`config.mk`:
```
export PLATFORM = asap7
export DESIGN_NAME = wb_arbiter
export DESIGN_NICKNAME = d
export VERILOG_FILES = /design/src/rtl/wb_arbiter_pkg.sv /design/src/rtl/wb_arbiter_rr_pick.sv /design/src/rtl/wb_arbiter.sv
export SDC_FILE = /design/constraint.sdc
export NUM_CORES = 1
export LEC_CHECK = 0
export BUFFER_PORTS_ARGS = -buffer_cell BUFx2_ASAP7_75t_R
export CELL_PAD_IN_SITES_DETAIL_PLACEMENT = 0
export CELL_PAD_IN_SITES_GLOBAL_PLACEMENT = 1
export CORE_ASPECT_RATIO = 0.5
export CORE_MARGIN = 3
export CORE_UTILIZATION = 23
export CORNER = BC
export DETAILED_ROUTE_END_ITERATION = 7
export GPL_TIMING_DRIVEN = 0
export PLACE_DENSITY_LB_ADDON = 0.2
export SYNTH_ARGS = -nofsm -noshare
export SYNTH_HDL_FRONTEND = slang
export SYNTH_SLANG_ARGS = --single-unit
```
`constraint.sdc`:
```
# times in ps, capacitances in fF
create_clock -name clk -period 253 [get_ports clk]
set_input_delay 0 -clock clk [delete_from_list [all_inputs] [get_ports clk]]
set_output_delay 0 -clock clk [all_outputs]
set_load 0.5 [all_outputs]
```
`src/rtl/wb_arbiter_pkg.sv`:
```
// Shared Wishbone bus types and arbiter constants used by the arbiter and its
// round-robin picker.
package wb_arbiter_pkg;

  localparam int WB_AW           = 32;
  localparam int WB_DW           = 32;
  localparam int WB_SW           = 4;
  localparam int TIMEOUT_DEFAULT = 255;

  typedef struct packed {
    logic             cyc;
    logic             stb;
    logic             we;
    logic [WB_AW-1:0] adr;
    logic [WB_DW-1:0] dat;
    logic [WB_SW-1:0] sel;
  } iWishbone_Ctrl;

  typedef struct packed {
    logic             ack;
    logic [WB_DW-1:0] dat;
  } iWishbone_Peri;

  typedef enum logic [1:0] {
    ST_IDLE  = 2'd0,
    ST_OWNED = 2'd1,
    ST_ABORT = 2'd2
  } arb_state_e;

  // Saturating 8-bit increment for event counters
  function automatic logic [7:0] sat_inc8(input logic [7:0] v);
    if (v == 8'hFF) begin
      return v;
    end else begin
      return v + 8'd1;
    end
  endfunction

endpackage

```
`src/rtl/wb_arbiter_rr_pick.sv`:
```
// Combinational round-robin picker: one-hot grant to the first requester at or
// after ptr, wrapping from N-1 back to 0.
module rr_pick #(
  parameter int N = 2
) (
  input  logic [N-1:0]         req,
  input  logic [$clog2(N)-1:0] ptr,
  output logic [N-1:0]         gnt
);

  logic [N-1:0] rot_s;
  logic [N-1:0] first_s;

  // Rotate so ptr lands on bit 0, isolate the lowest set bit, rotate back
  assign rot_s   = (req >> ptr) | (req << (N - int'(ptr)));
  assign first_s = rot_s & (~rot_s + N'(1));
  assign gnt     = (first_s << ptr) | (first_s >> (N - int'(ptr)));

endmodule

```
`src/rtl/wb_arbiter.sv`:
```
// Round-robin arbiter letting N Wishbone controllers share one peripheral bus,
// with a per-strobe ack watchdog that synthesizes an aborting ack.
module wb_arbiter
  import wb_arbiter_pkg::*;
#(
  parameter int N       = 2,
  parameter int TIMEOUT = TIMEOUT_DEFAULT
) (
  input  logic          clk,
  input  logic          rst,
  input  iWishbone_Ctrl wb_c_in  [N],
  output iWishbone_Peri wb_p_out [N],
  output iWishbone_Ctrl wb_c,
  input  iWishbone_Peri wb_p,
  output logic [N-1:0]  grant,
  output logic [7:0]    timeout_cnt
);

  localparam int PTR_W = $clog2(N);
  // Abort fires on the stalled cycle that would take the count to TIMEOUT
  localparam logic [7:0] WDOG_LAST = 8'(TIMEOUT - 1);

  arb_state_e       state_r;
  logic [N-1:0]     grant_r;
  logic [PTR_W-1:0] owner_r;
  logic [PTR_W-1:0] rr_ptr_r;
  logic [7:0]       wdog_r;
  logic [7:0]       tcnt_r;

  logic [N-1:0]     req_s;
  logic [N-1:0]     pick_s;
  logic [PTR_W-1:0] pick_idx_s;
  logic [PTR_W-1:0] next_ptr_s;
  iWishbone_Ctrl    own_c_s;

  function automatic logic [PTR_W-1:0] onehot_idx(input logic [N-1:0] oh);
    logic [PTR_W-1:0] idx;
    idx = '0;
    for (int i = 0; i < N; i++) begin
      if (oh[i]) begin
        idx = PTR_W'(i);
      end else begin
        idx = idx;
      end
    end
    return idx;
  endfunction

  // Collect the cyc lines into a request vector
  always_comb begin
    req_s = '0;
    for (int i = 0; i < N; i++) begin
      req_s[i] = wb_c_in[i].cyc;
    end
  end

  rr_pick #(.N(N)) u_rr_pick (
    .req (req_s),
    .ptr (rr_ptr_r),
    .gnt (pick_s)
  );

  assign pick_idx_s = onehot_idx(pick_s);
  assign next_ptr_s = (pick_idx_s == PTR_W'(N - 1)) ? '0 : pick_idx_s + PTR_W'(1);
  assign own_c_s    = wb_c_in[owner_r];

  // Arbitration FSM, watchdog and abort counter
  always_ff @(posedge clk or posedge rst) begin
    if (rst) begin
      state_r  <= ST_IDLE;
      grant_r  <= '0;
      owner_r  <= '0;
      rr_ptr_r <= '0;
      wdog_r   <= 8'd0;
      tcnt_r   <= 8'd0;
    end else begin
      case (state_r)
        ST_IDLE: begin
          wdog_r <= 8'd0;
          if (|req_s) begin
            state_r  <= ST_OWNED;
            grant_r  <= pick_s;
            owner_r  <= pick_idx_s;
            rr_ptr_r <= next_ptr_s;
          end else begin
            grant_r <= '0;
          end
        end
        ST_OWNED: begin
          if (!own_c_s.cyc) begin
            state_r <= ST_IDLE;
            grant_r <= '0;
            wdog_r  <= 8'd0;
          end else if (!own_c_s.stb || wb_p.ack) begin
            wdog_r <= 8'd0;
          end else if (wdog_r == WDOG_LAST) begin
            state_r <= ST_ABORT;
            wdog_r  <= 8'd0;
            tcnt_r  <= sat_inc8(tcnt_r);
          end else begin
            wdog_r <= wdog_r + 8'd1;
          end
        end
        ST_ABORT: begin
          wdog_r <= 8'd0;
          if (own_c_s.cyc) begin
            state_r <= ST_OWNED;
          end else begin
            state_r <= ST_IDLE;
            grant_r <= '0;
          end
        end
        default: begin
          state_r <= ST_IDLE;
          grant_r <= '0;
          wdog_r  <= 8'd0;
        end
      endcase
    end
  end

  // Shared bus follows the owner only while it legitimately holds the bus
  always_comb begin
    wb_c = '0;
    if (state_r == ST_OWNED) begin
      wb_c = own_c_s;
    end else begin
      wb_c = '0;
    end
  end

  // Route the response to the owner; an abort substitutes an empty ack
  always_comb begin
    for (int i = 0; i < N; i++) begin
      wb_p_out[i] = '0;
      if ((state_r == ST_OWNED) && (owner_r == PTR_W'(i))) begin
        wb_p_out[i] = wb_p;
      end else if ((state_r == ST_ABORT) && (owner_r == PTR_W'(i))) begin
        wb_p_out[i].ack = 1'b1;
        wb_p_out[i].dat = '0;
      end else begin
        wb_p_out[i] = '0;
      end
    end
  end

  assign grant       = grant_r;
  assign timeout_cnt = tcnt_r;

endmodule

```
# Word level (Yosys, flattened, before mapping)
# Cells that the tools add are included.
[classes]
n_shift = 4
n_lt_le_gt_ge = 1
multipliers = 0
n_mux = 23
div = 0
n_bitwise = 8
n_eq_ne = 8
add_sub_neg = 5
n_reduce_logical = 12
[ops]
columns = ["cell", "count"]
rows = [
  ["2-to-1 mux 71 bit", 4],
  ["2-to-1 mux 33 bit", 4],
  ["2-to-1 mux 8 bit", 4],
  ["<< shifter 2 x 32 -> 2 bit", 1],
  [">> shifter 2 x 32 -> 2 bit", 1],
  ["adder 8 x 1 -> 8 bit, second input constant", 2],
  ["equality test 8 bit, second input constant", 2],
  ["2-to-1 mux 2 bit", 6],
  ["!= test 3 bit, second input constant", 2],
  ["one-hot mux 2 bit (3 select lines)", 1],
  ["AND reduction 5 bit", 1],
  ["logical AND 1 bit", 4],
  ["!= test 2 bit, second input constant", 2],
  ["OR 2 bit", 2],
  ["one-hot mux 2 bit (2 select lines)", 1],
  ["OR reduction 2 bit", 2],
  ["2-to-1 mux 1 bit", 3],
  ["NOT 1 bit", 3],
  ["AND reduction 3 bit", 1],
  ["subtractor 2 x 1 -> 3 bit, first input constant", 1],
  ["adder 2 x 1 -> 2 bit, second input constant", 1],
  ["bitwise AND 2 bit", 1],
  ["equality test 2 x 1 -> 1 bit, second input constant", 1],
  ["equality test 2 bit, second input constant", 1],
  ["10 further kinds", 10],
]
[totals]
ram_bits = 0
ff_bits = 22
latch_bits = 0
rom_bits = 0
elab_cells = 67
input_bits = 177
mem_count = 0
out_inout_bits = 147

# Longest topological paths before layout
# Gate-level depths: netlist of the first run.
[logic_depth]
ltp_word = 11
depth_mapped = 6
mapped_depth_nobuf = 5

# By module
# From an unflattened synthesis of the first run, not the netlist that was laid out.
[hier_totals]
hier_cells = 274
hier_area_um2 = 33.680
[modules_own_cells]
columns = ["mod", "instances", "area_per_inst_um2", "cells_each", "seq_area_each_um2"]
rows = [
  ["wb_arbiter", 1, 33.403, 271, 8.340],
  ["rr_pick", 1, 0.277, 3, 0.000],
]

# Least setup slack after synthesis of the first run
# Ideal clock, no wire load.
[synth_timing]
path_kind = "register to register"
startpoint = "register owner_r"
endpoint = "register tcnt_r[4], in the netlist timeout_cnt[4]"
arrival_time_ps = 187.9
path_slack_ps = 49.7
setup_ps = 15.4
path_stages_with_launch = 7
synth_period_minus_slack_ps = 203.3
required_ps = 237.6
path_buffers = 1
path_cell_list = "DFFASRHQNx1 INVx1 AO21x2 AND5x2 BUFx12f AND5x2 XNOR2x1"
[synth_between]
elab_chain_cells = 8
[synth_rtl]
columns = ["element", "line_no", "source"]
rows = [
  ["from (decl)", "wb_arbiter.sv:25", "logic [PTR_W-1:0] owner_r;"],
  ["from (signal assigned)", "wb_arbiter.sv:83", "owner_r <= pick_idx_s;"],
  ["NOT 1 -> 2 bit (implied by the code) *", "wb_arbiter.sv:65", "assign own_c_s = wb_c_in[owner_r];"],
  ["2-to-1 mux 71 bit (implied by the code) * (3 in series)", "wb_arbiter.sv:65", ""],
  ["zero test 1 bit", "wb_arbiter.sv:94", "end else if (!own_c_s.stb || wb_p.ack) begin"],
  ["logical OR 1 bit", "wb_arbiter.sv:94", ""],
  ["NOT 1 bit (no line)", "n/a", ""],
  ["AND reduction 5 bit (no line) *", "n/a", ""],
  ["to (signal assigned)", "wb_arbiter.sv:99", "tcnt_r <= sat_inc8(tcnt_r);"],
  ["to (decl)", "wb_arbiter.sv:28", "logic [7:0] tcnt_r;"],
]
# Every way passes the cells marked *; elsewhere a longest branch is shown, timed or not. The select of a mux whose other input is x is not followed.
# A chain may end at the register's enable or synchronous reset.

==> flow_summary.yaml, run 1 <==
run_status:
  status: "finished clean"
clocking:
  cts_resized: 0
  clk_pin_slew_ps: 18
  cts-root-buf: "BUFx4"
  tritoncts: "done"
  cts_setup_buffers: 0
  clock_latency_ps: 39
  h-tree-depth: 1
  clk_path_buf_depth: 2
  numClockSinks: 22
  numCtsBuffers: 3
final_layout:
  area_growth_pct: 78.8
  layout-drive-gt1-share: 0.707
  final_area_um2: 61.7
  final_util: 0.427
  n_antenna_cell: 0
  fin_nets: 809
  fillCellCount: 838
run:
  max_cap_viol_count: 0
grt:
  grt_overflow_total: 0
  grt_start_max_net_pins: 23
  grt_pass1_wl_um: 3150
  grt_usage: 0.0793
  grt_pass1_vias: 4120
worst_setup_path:
  worst_path_largest_cell_delay_ps: 59
  crit_fanout: 10
  crit_type: "flop to output port"
  startpoint: "owner_r$_DFFE_PP0P_"
  worstPathArrival_ps: 233
  cp_top_family: "buffers and inverters"
  critPathCaptureType: "output port"
  path_cells: "INVx1, AND3x1, BUFx2, BUFx2, AO22x1, BUFx2"
  worst_path_max_delay_cell: "DFFASRHQNx1"
  reg2reg_from: "owner_r$_DFFE_PP0P_"
  cpMostUsedCell: "BUFx2"
  critPathBufInv: 4
  crit_path_start_kind: "flop"
  crit_required_ps: 253
detailed_routing:
  wirelength_um: 2420
  via_per_inst: 6.45
  drt_first_iter_violations: 59
  drt_first_pass_iters: 3
  via_count: 4469
  ant_nets: 0
  wl_per_cell_um: 3.49
  drc: 0
logic_synthesis:
  ys_ff_latch: 22
  synth_flop_cell: "DFFASRHQNx1"
  yosys_warnings: 1
  synth_most_common_cell: "AND2x2"
  syn_area_um2: 34.5
  synth_top_cell_by_area: "AO22x1"
  async_flop_share: 1.00
  synth_top_area_frac: 0.262
  synthCells: 277
  ys_seq_area_frac: 0.242
  synth.top_cells.by_count: "AND2x2, AO22x1, BUFx2, DFFASRHQNx1, INVx1"
  netlist_top_cells_area: "AO22x1, DFFASRHQNx1, AND2x2"
  yosysUniqueCellTypes: 30
  synth.avg_cell_area_um2: 0.125
sta:
  timing.final.crit_share: 0.922
  drv_slew: 0
  max_freq_mhz: 4290
  finalSetupViolCount: 0
  relSlewSlack: 0.567
  rsz0062_at_grt: "no"
  worst_pin_slew_ps: 139
  worst_slack_ps: 19.6
  tns_ps: 0
  period_needed_ps: 233
  hold_viol_final: 0
  fin_skew_ps: 1.85
die:
  fp.dieH_um: 14.7
  start_util: 0.239
  die_area_um2: 342
  placementRows: 31
  die_x_um: 23.3
  core-area_um2: 145
  ios: 324
place:
  place_congestion: 0.622
  post-dp-hpwl_um: 2220
  place_ws_ps: 39.4
  io_buffer_count: 323
  dpl_cell_area_um2: 60.8
pwr:
  power_uw: 1370
  powerDensity_nw_per_um2: 22200
  ir_drop_v: 0.00399
  leakage_uw: 0.0348
hold_path:
  hold_class: "input pin to flop"
  hp-start: "wb_p[32]"
flip-flops by register name, summed over array words and instances (netlist names):
signal	count
rr_ptr_r	1
wdog_r	8
state_r	2
grant	2
timeout_cnt	8
owner_r	1
layer usage:
| metal | track usage | routed length (µm) | vias to the layer above |
|---|---|---|---|
| M7 | 0 | 0 | - |
| M6 | 0 | 0 | 0 |
| M5 | 0.0775 | 465 | 0 |
| M4 | 0.0655 | 447 | 255 |
| M3 | 0.140 | 900 | 484 |
| M2 | 0.116 | 607 | 2065 |
| M1 | - | - | 1665 |
worst paths after layout:
check | endpoint | slack [ps] | cells past startpoint
max | wb_c[27] | 20 | 6
min | state_r[1]$_DFFE_PP0P_ | 3 | 4
max reg2reg | timeout_cnt[4]$_DFFE_PP0P_ | 37 | 6
min reg2reg | grant[0]$_DFFE_PP0P_ | 39 | 1
max in group asynchronous | owner_r$_DFFE_PP0P_ | 227 | 3
min in group asynchronous | wdog_r[5]$_DFF_PP0_ | 4 | 3
worst min-delay path, stage by stage:
cell and delay, ps:
BUFx2 13, INVx1 9, AND5x2 18, BUFx12f 13
timing repair:
item | in CTS | in global routing
endpoints found under the hold margin | 27 | 0
hold buffers | 6 | 0
setup endpoints to repair | 0 | 0
kinds of logic (layout without fill, tap and decap cells):
family,count (synthesis),after routing,synth area share
simple gates,117,117,0.326
xor+xnor,6,6,0.0292
compound gates,87,87,0.319
flops,22,22,0.242
buf+inv,44,377,0.0828
other cells,1,22,0.00127
layout make-up:
cell class / count / area, µm² / share of cell area
Multi-Input combinational cell: 210 / 23.3 / 0.377
Sequential cell: 22 / 8.34 / 0.135
Inverter: 20 / 0.875 / 0.0142
Buffer: 24 / 1.98 / 0.0321
Tie cell: 22 / 0.962 / 0.0156
Timing Repair Buffer: 329 / 24.0 / 0.389
Clock buffer: 4 / 0.481 / 0.00780
Tap cell: 62 / 1.81 / 0.0293
layout by cell type, fill, tap and decap left out, drive strengths merged:
master,instances
OR2,2
NAND3,1
AND5,3
OAI21,7
NOR2,9
BUF,357
AND3,12
AND4,3
INV,20
XOR2,2
OR3,2
AO22,69
OA21,2
XNOR2,4
NAND2,7
TIEHI,22
OA211,1
AOI21,3
OR4,3
AND2,73
AO21,5
DFFASRHQN,22
OR5,2
per-stage QoR:
step / std cells / hold slack [ps]
global placement: 683 / 26.1
global route: 693 / 2.89
CTS: 693 / 1.83
floorplan: 298 / 7.40
detailed placement: 683 / 26.7
finish: 693 / 2.66
where the power goes:
group          leakage, µW  switching, µW  internal, µW
sequential         0.00245           19.8           117
combinational       0.0320            491           654
clock             0.000381           40.9          46.3
No activity file was read; power rests on OpenSTA's default activity.
==> inputs of run 2 (changes only) <==
- CORE_ASPECT_RATIO: 0.5 -> not set
- SYNTH_HIERARCHICAL: not set -> 1
- SYNTH_MINIMUM_KEEP_SIZE: not set -> 0
==> flow_summary.yaml, run 2 <==
run_status:
  status: "finished clean"
die:
  die_area_um2: 328
  fp.dieH_um: 18.1
  ios: 324
  start_util: 0.241
  placementRows: 43
  core-area_um2: 140
  die_x_um: 18.1
detailed_routing:
  drt_first_iter_violations: 36
  wl_per_cell_um: 3.47
  ant_nets: 0
  via_per_inst: 6.27
  wirelength_um: 2480
  via_count: 4477
  drc: 0
  drt_first_pass_iters: 2
final_layout:
  n_antenna_cell: 0
  fillCellCount: 774
  area_growth_pct: 82.5
  fin_nets: 807
  final_cell_mix: "BUFx2, AND2x2, AO22x1, DFFASRHQNx1, TIEHIx1"
  final_common_cell: "BUFx2"
  layout-drive-gt1-share: 0.712
logic_synthesis:
  synth.avg_cell_area_um2: 0.123
  syn_area_um2: 33.7
  netlist_top_cells_area: "AO22x1, DFFASRHQNx1, AND2x2"
  synth_top_area_frac: 0.269
  yosys_warnings: 33
  synth_most_common_cell: "AND2x2"
  async_flop_share: 1.00
  synthCells: 274
  ys_seq_area_frac: 0.248
  synth_flop_cell: "DFFASRHQNx1"
  synth_top_cell_by_area: "AO22x1"
  yosysUniqueCellTypes: 24
  synth.top_cells.by_count: "AND2x2, AO22x1, BUFx2, DFFASRHQNx1, INVx1"
  ys_ff_latch: 22
clocking:
  clk_pin_slew_ps: 17
  clock_latency_ps: 39
  clk_path_buf_depth: 2
  h-tree-depth: 1
  holdBufCountCts: 7
  cts_setup_buffers: 0
  cts_resized: 0
  cts-root-buf: "BUFx4"
  tritoncts: "done"
  numCtsBuffers: 3
  numClockSinks: 22
pwr:
  leakage_uw: 0.0338
  ir_drop_v: 0.00524
  powerDensity_nw_per_um2: 22000
  power_uw: 1350
place:
  post-dp-hpwl_um: 2280
  place_congestion: 0.614
  io_buffer_count: 323
sta:
  period_needed_ps: 236
  worst_pin_slew_ps: 136
  fin_skew_ps: 1.55
  finalSetupViolCount: 0
  tns_ps: 0
  rsz0062_at_grt: "no"
  drv_slew: 0
  timing.final.crit_share: 0.931
  max_freq_mhz: 4240
  relSlewSlack: 0.574
  hold_viol_final: 0
worst_setup_path:
  crit_fanout: 8
  crit_type: "flop to flop"
  crit_required_ps: 279
  worstPathArrival_ps: 261
  r2r_setup_slack_ps: 17
  critPathCaptureType: "flop"
  crit_path_start_kind: "flop"
grt:
  grt_overflow_total: 0
  grt_start_max_net_pins: 23
  grt_pass1_wl_um: 3200
  grt_pass1_vias: 4020
  grt_usage: 0.0842
hold_path:
  hold_class: "input pin to flop"
run:
  max_cap_viol_count: 0
-- run 2: path summary, 6_finish.rpt --
kind                                      startpoint                         end  cells past startpoint
min in group asynchronous                        rst         wdog_r[0]$_DFF_PP0_                      3
worst max register to register   wdog_r[4]$_DFF_PP0_  timeout_cnt[3]$_DFFE_PP0P_                      6
max in group asynchronous                        rst  timeout_cnt[6]$_DFFE_PP0P_                      3
worst min-delay path                     wb_c_in[70]         owner_r$_DFFE_PP0P_                      4
worst max-delay path             wdog_r[4]$_DFF_PP0_  timeout_cnt[3]$_DFFE_PP0P_                      6
worst min register to register  rr_ptr_r$_DFFE_PP0P_        rr_ptr_r$_DFFE_PP0P_                      1
-- run 2: area by class of cell --
class	instances	area, µm²	area share
Buffer	24	1.76	0.0287
Sequential cell	22	8.34	0.136
Tap cell	86	2.51	0.0408
Tie cell	22	0.962	0.0157
Timing Repair Buffer	330	24.1	0.391
Inverter	17	0.758	0.0123
Clock buffer	3	0.306	0.00498
Multi-Input combinational cell	210	22.8	0.370
-- run 2: logic make-up after synthesis --
kind of cell	count (synthesis)	share of synthesized area
xor+xnor	8	0.0394
buf+inv	41	0.0749
simple gates	114	0.307
flops	22	0.248
other cells	1	0.00130
compound gates	88	0.330
-- run 2: power by group --
group | switching, µW | internal [µW] | total, µW | leakage (µW)
clock network | 38.3 | 28.7 | 67.0 | 0.000228
registers | 12.0 | 110 | 122 | 0.00236
logic | 511 | 655 | 1170 | 0.0312
total | 561 | 794 | 1350 | 0.0338
-- run 2: layer usage --
layer / global-route usage / wire length (µm) / vias to the layer above
M4: 0.101 / 623 / 185
M3: 0.149 / 930 / 504
M7: 0 / 0 / -
M2: 0.119 / 598 / 2128
M5: 0.0550 / 321 / 2
M1: - / - / 1658
M6: 0 / 0 / 0
-- run 2: worst max-delay path, stage by stage, from the launching register on --
cell,delay [ps]
DFFASRHQNx1,56
OR3x1,28
OR5x1,36
OR5x1,33
BUFx3,19
OR5x1,38
XNOR2x1,10
-- run 2: metrics by stage --
step | hold slack, ps | utilization | area (µm²) | instances | setup WS, ps
6_report | 3.89 | 0.440 | 61.5 | 714 | 17.4
5_1_grt | 2.61 | 0.440 | 61.5 | 714 | 5.80
4_1_cts | 2.83 | 0.440 | 61.5 | 714 | 14.2
3_5_place_dp | 29.0 | 0.434 | 60.7 | 704 | 21.8
3_3_place_gp | 28.5 | 0.434 | 60.7 | 704 | 21.2
2_1_floorplan | 10.2 | - | 34.6 | 295 | 30.3
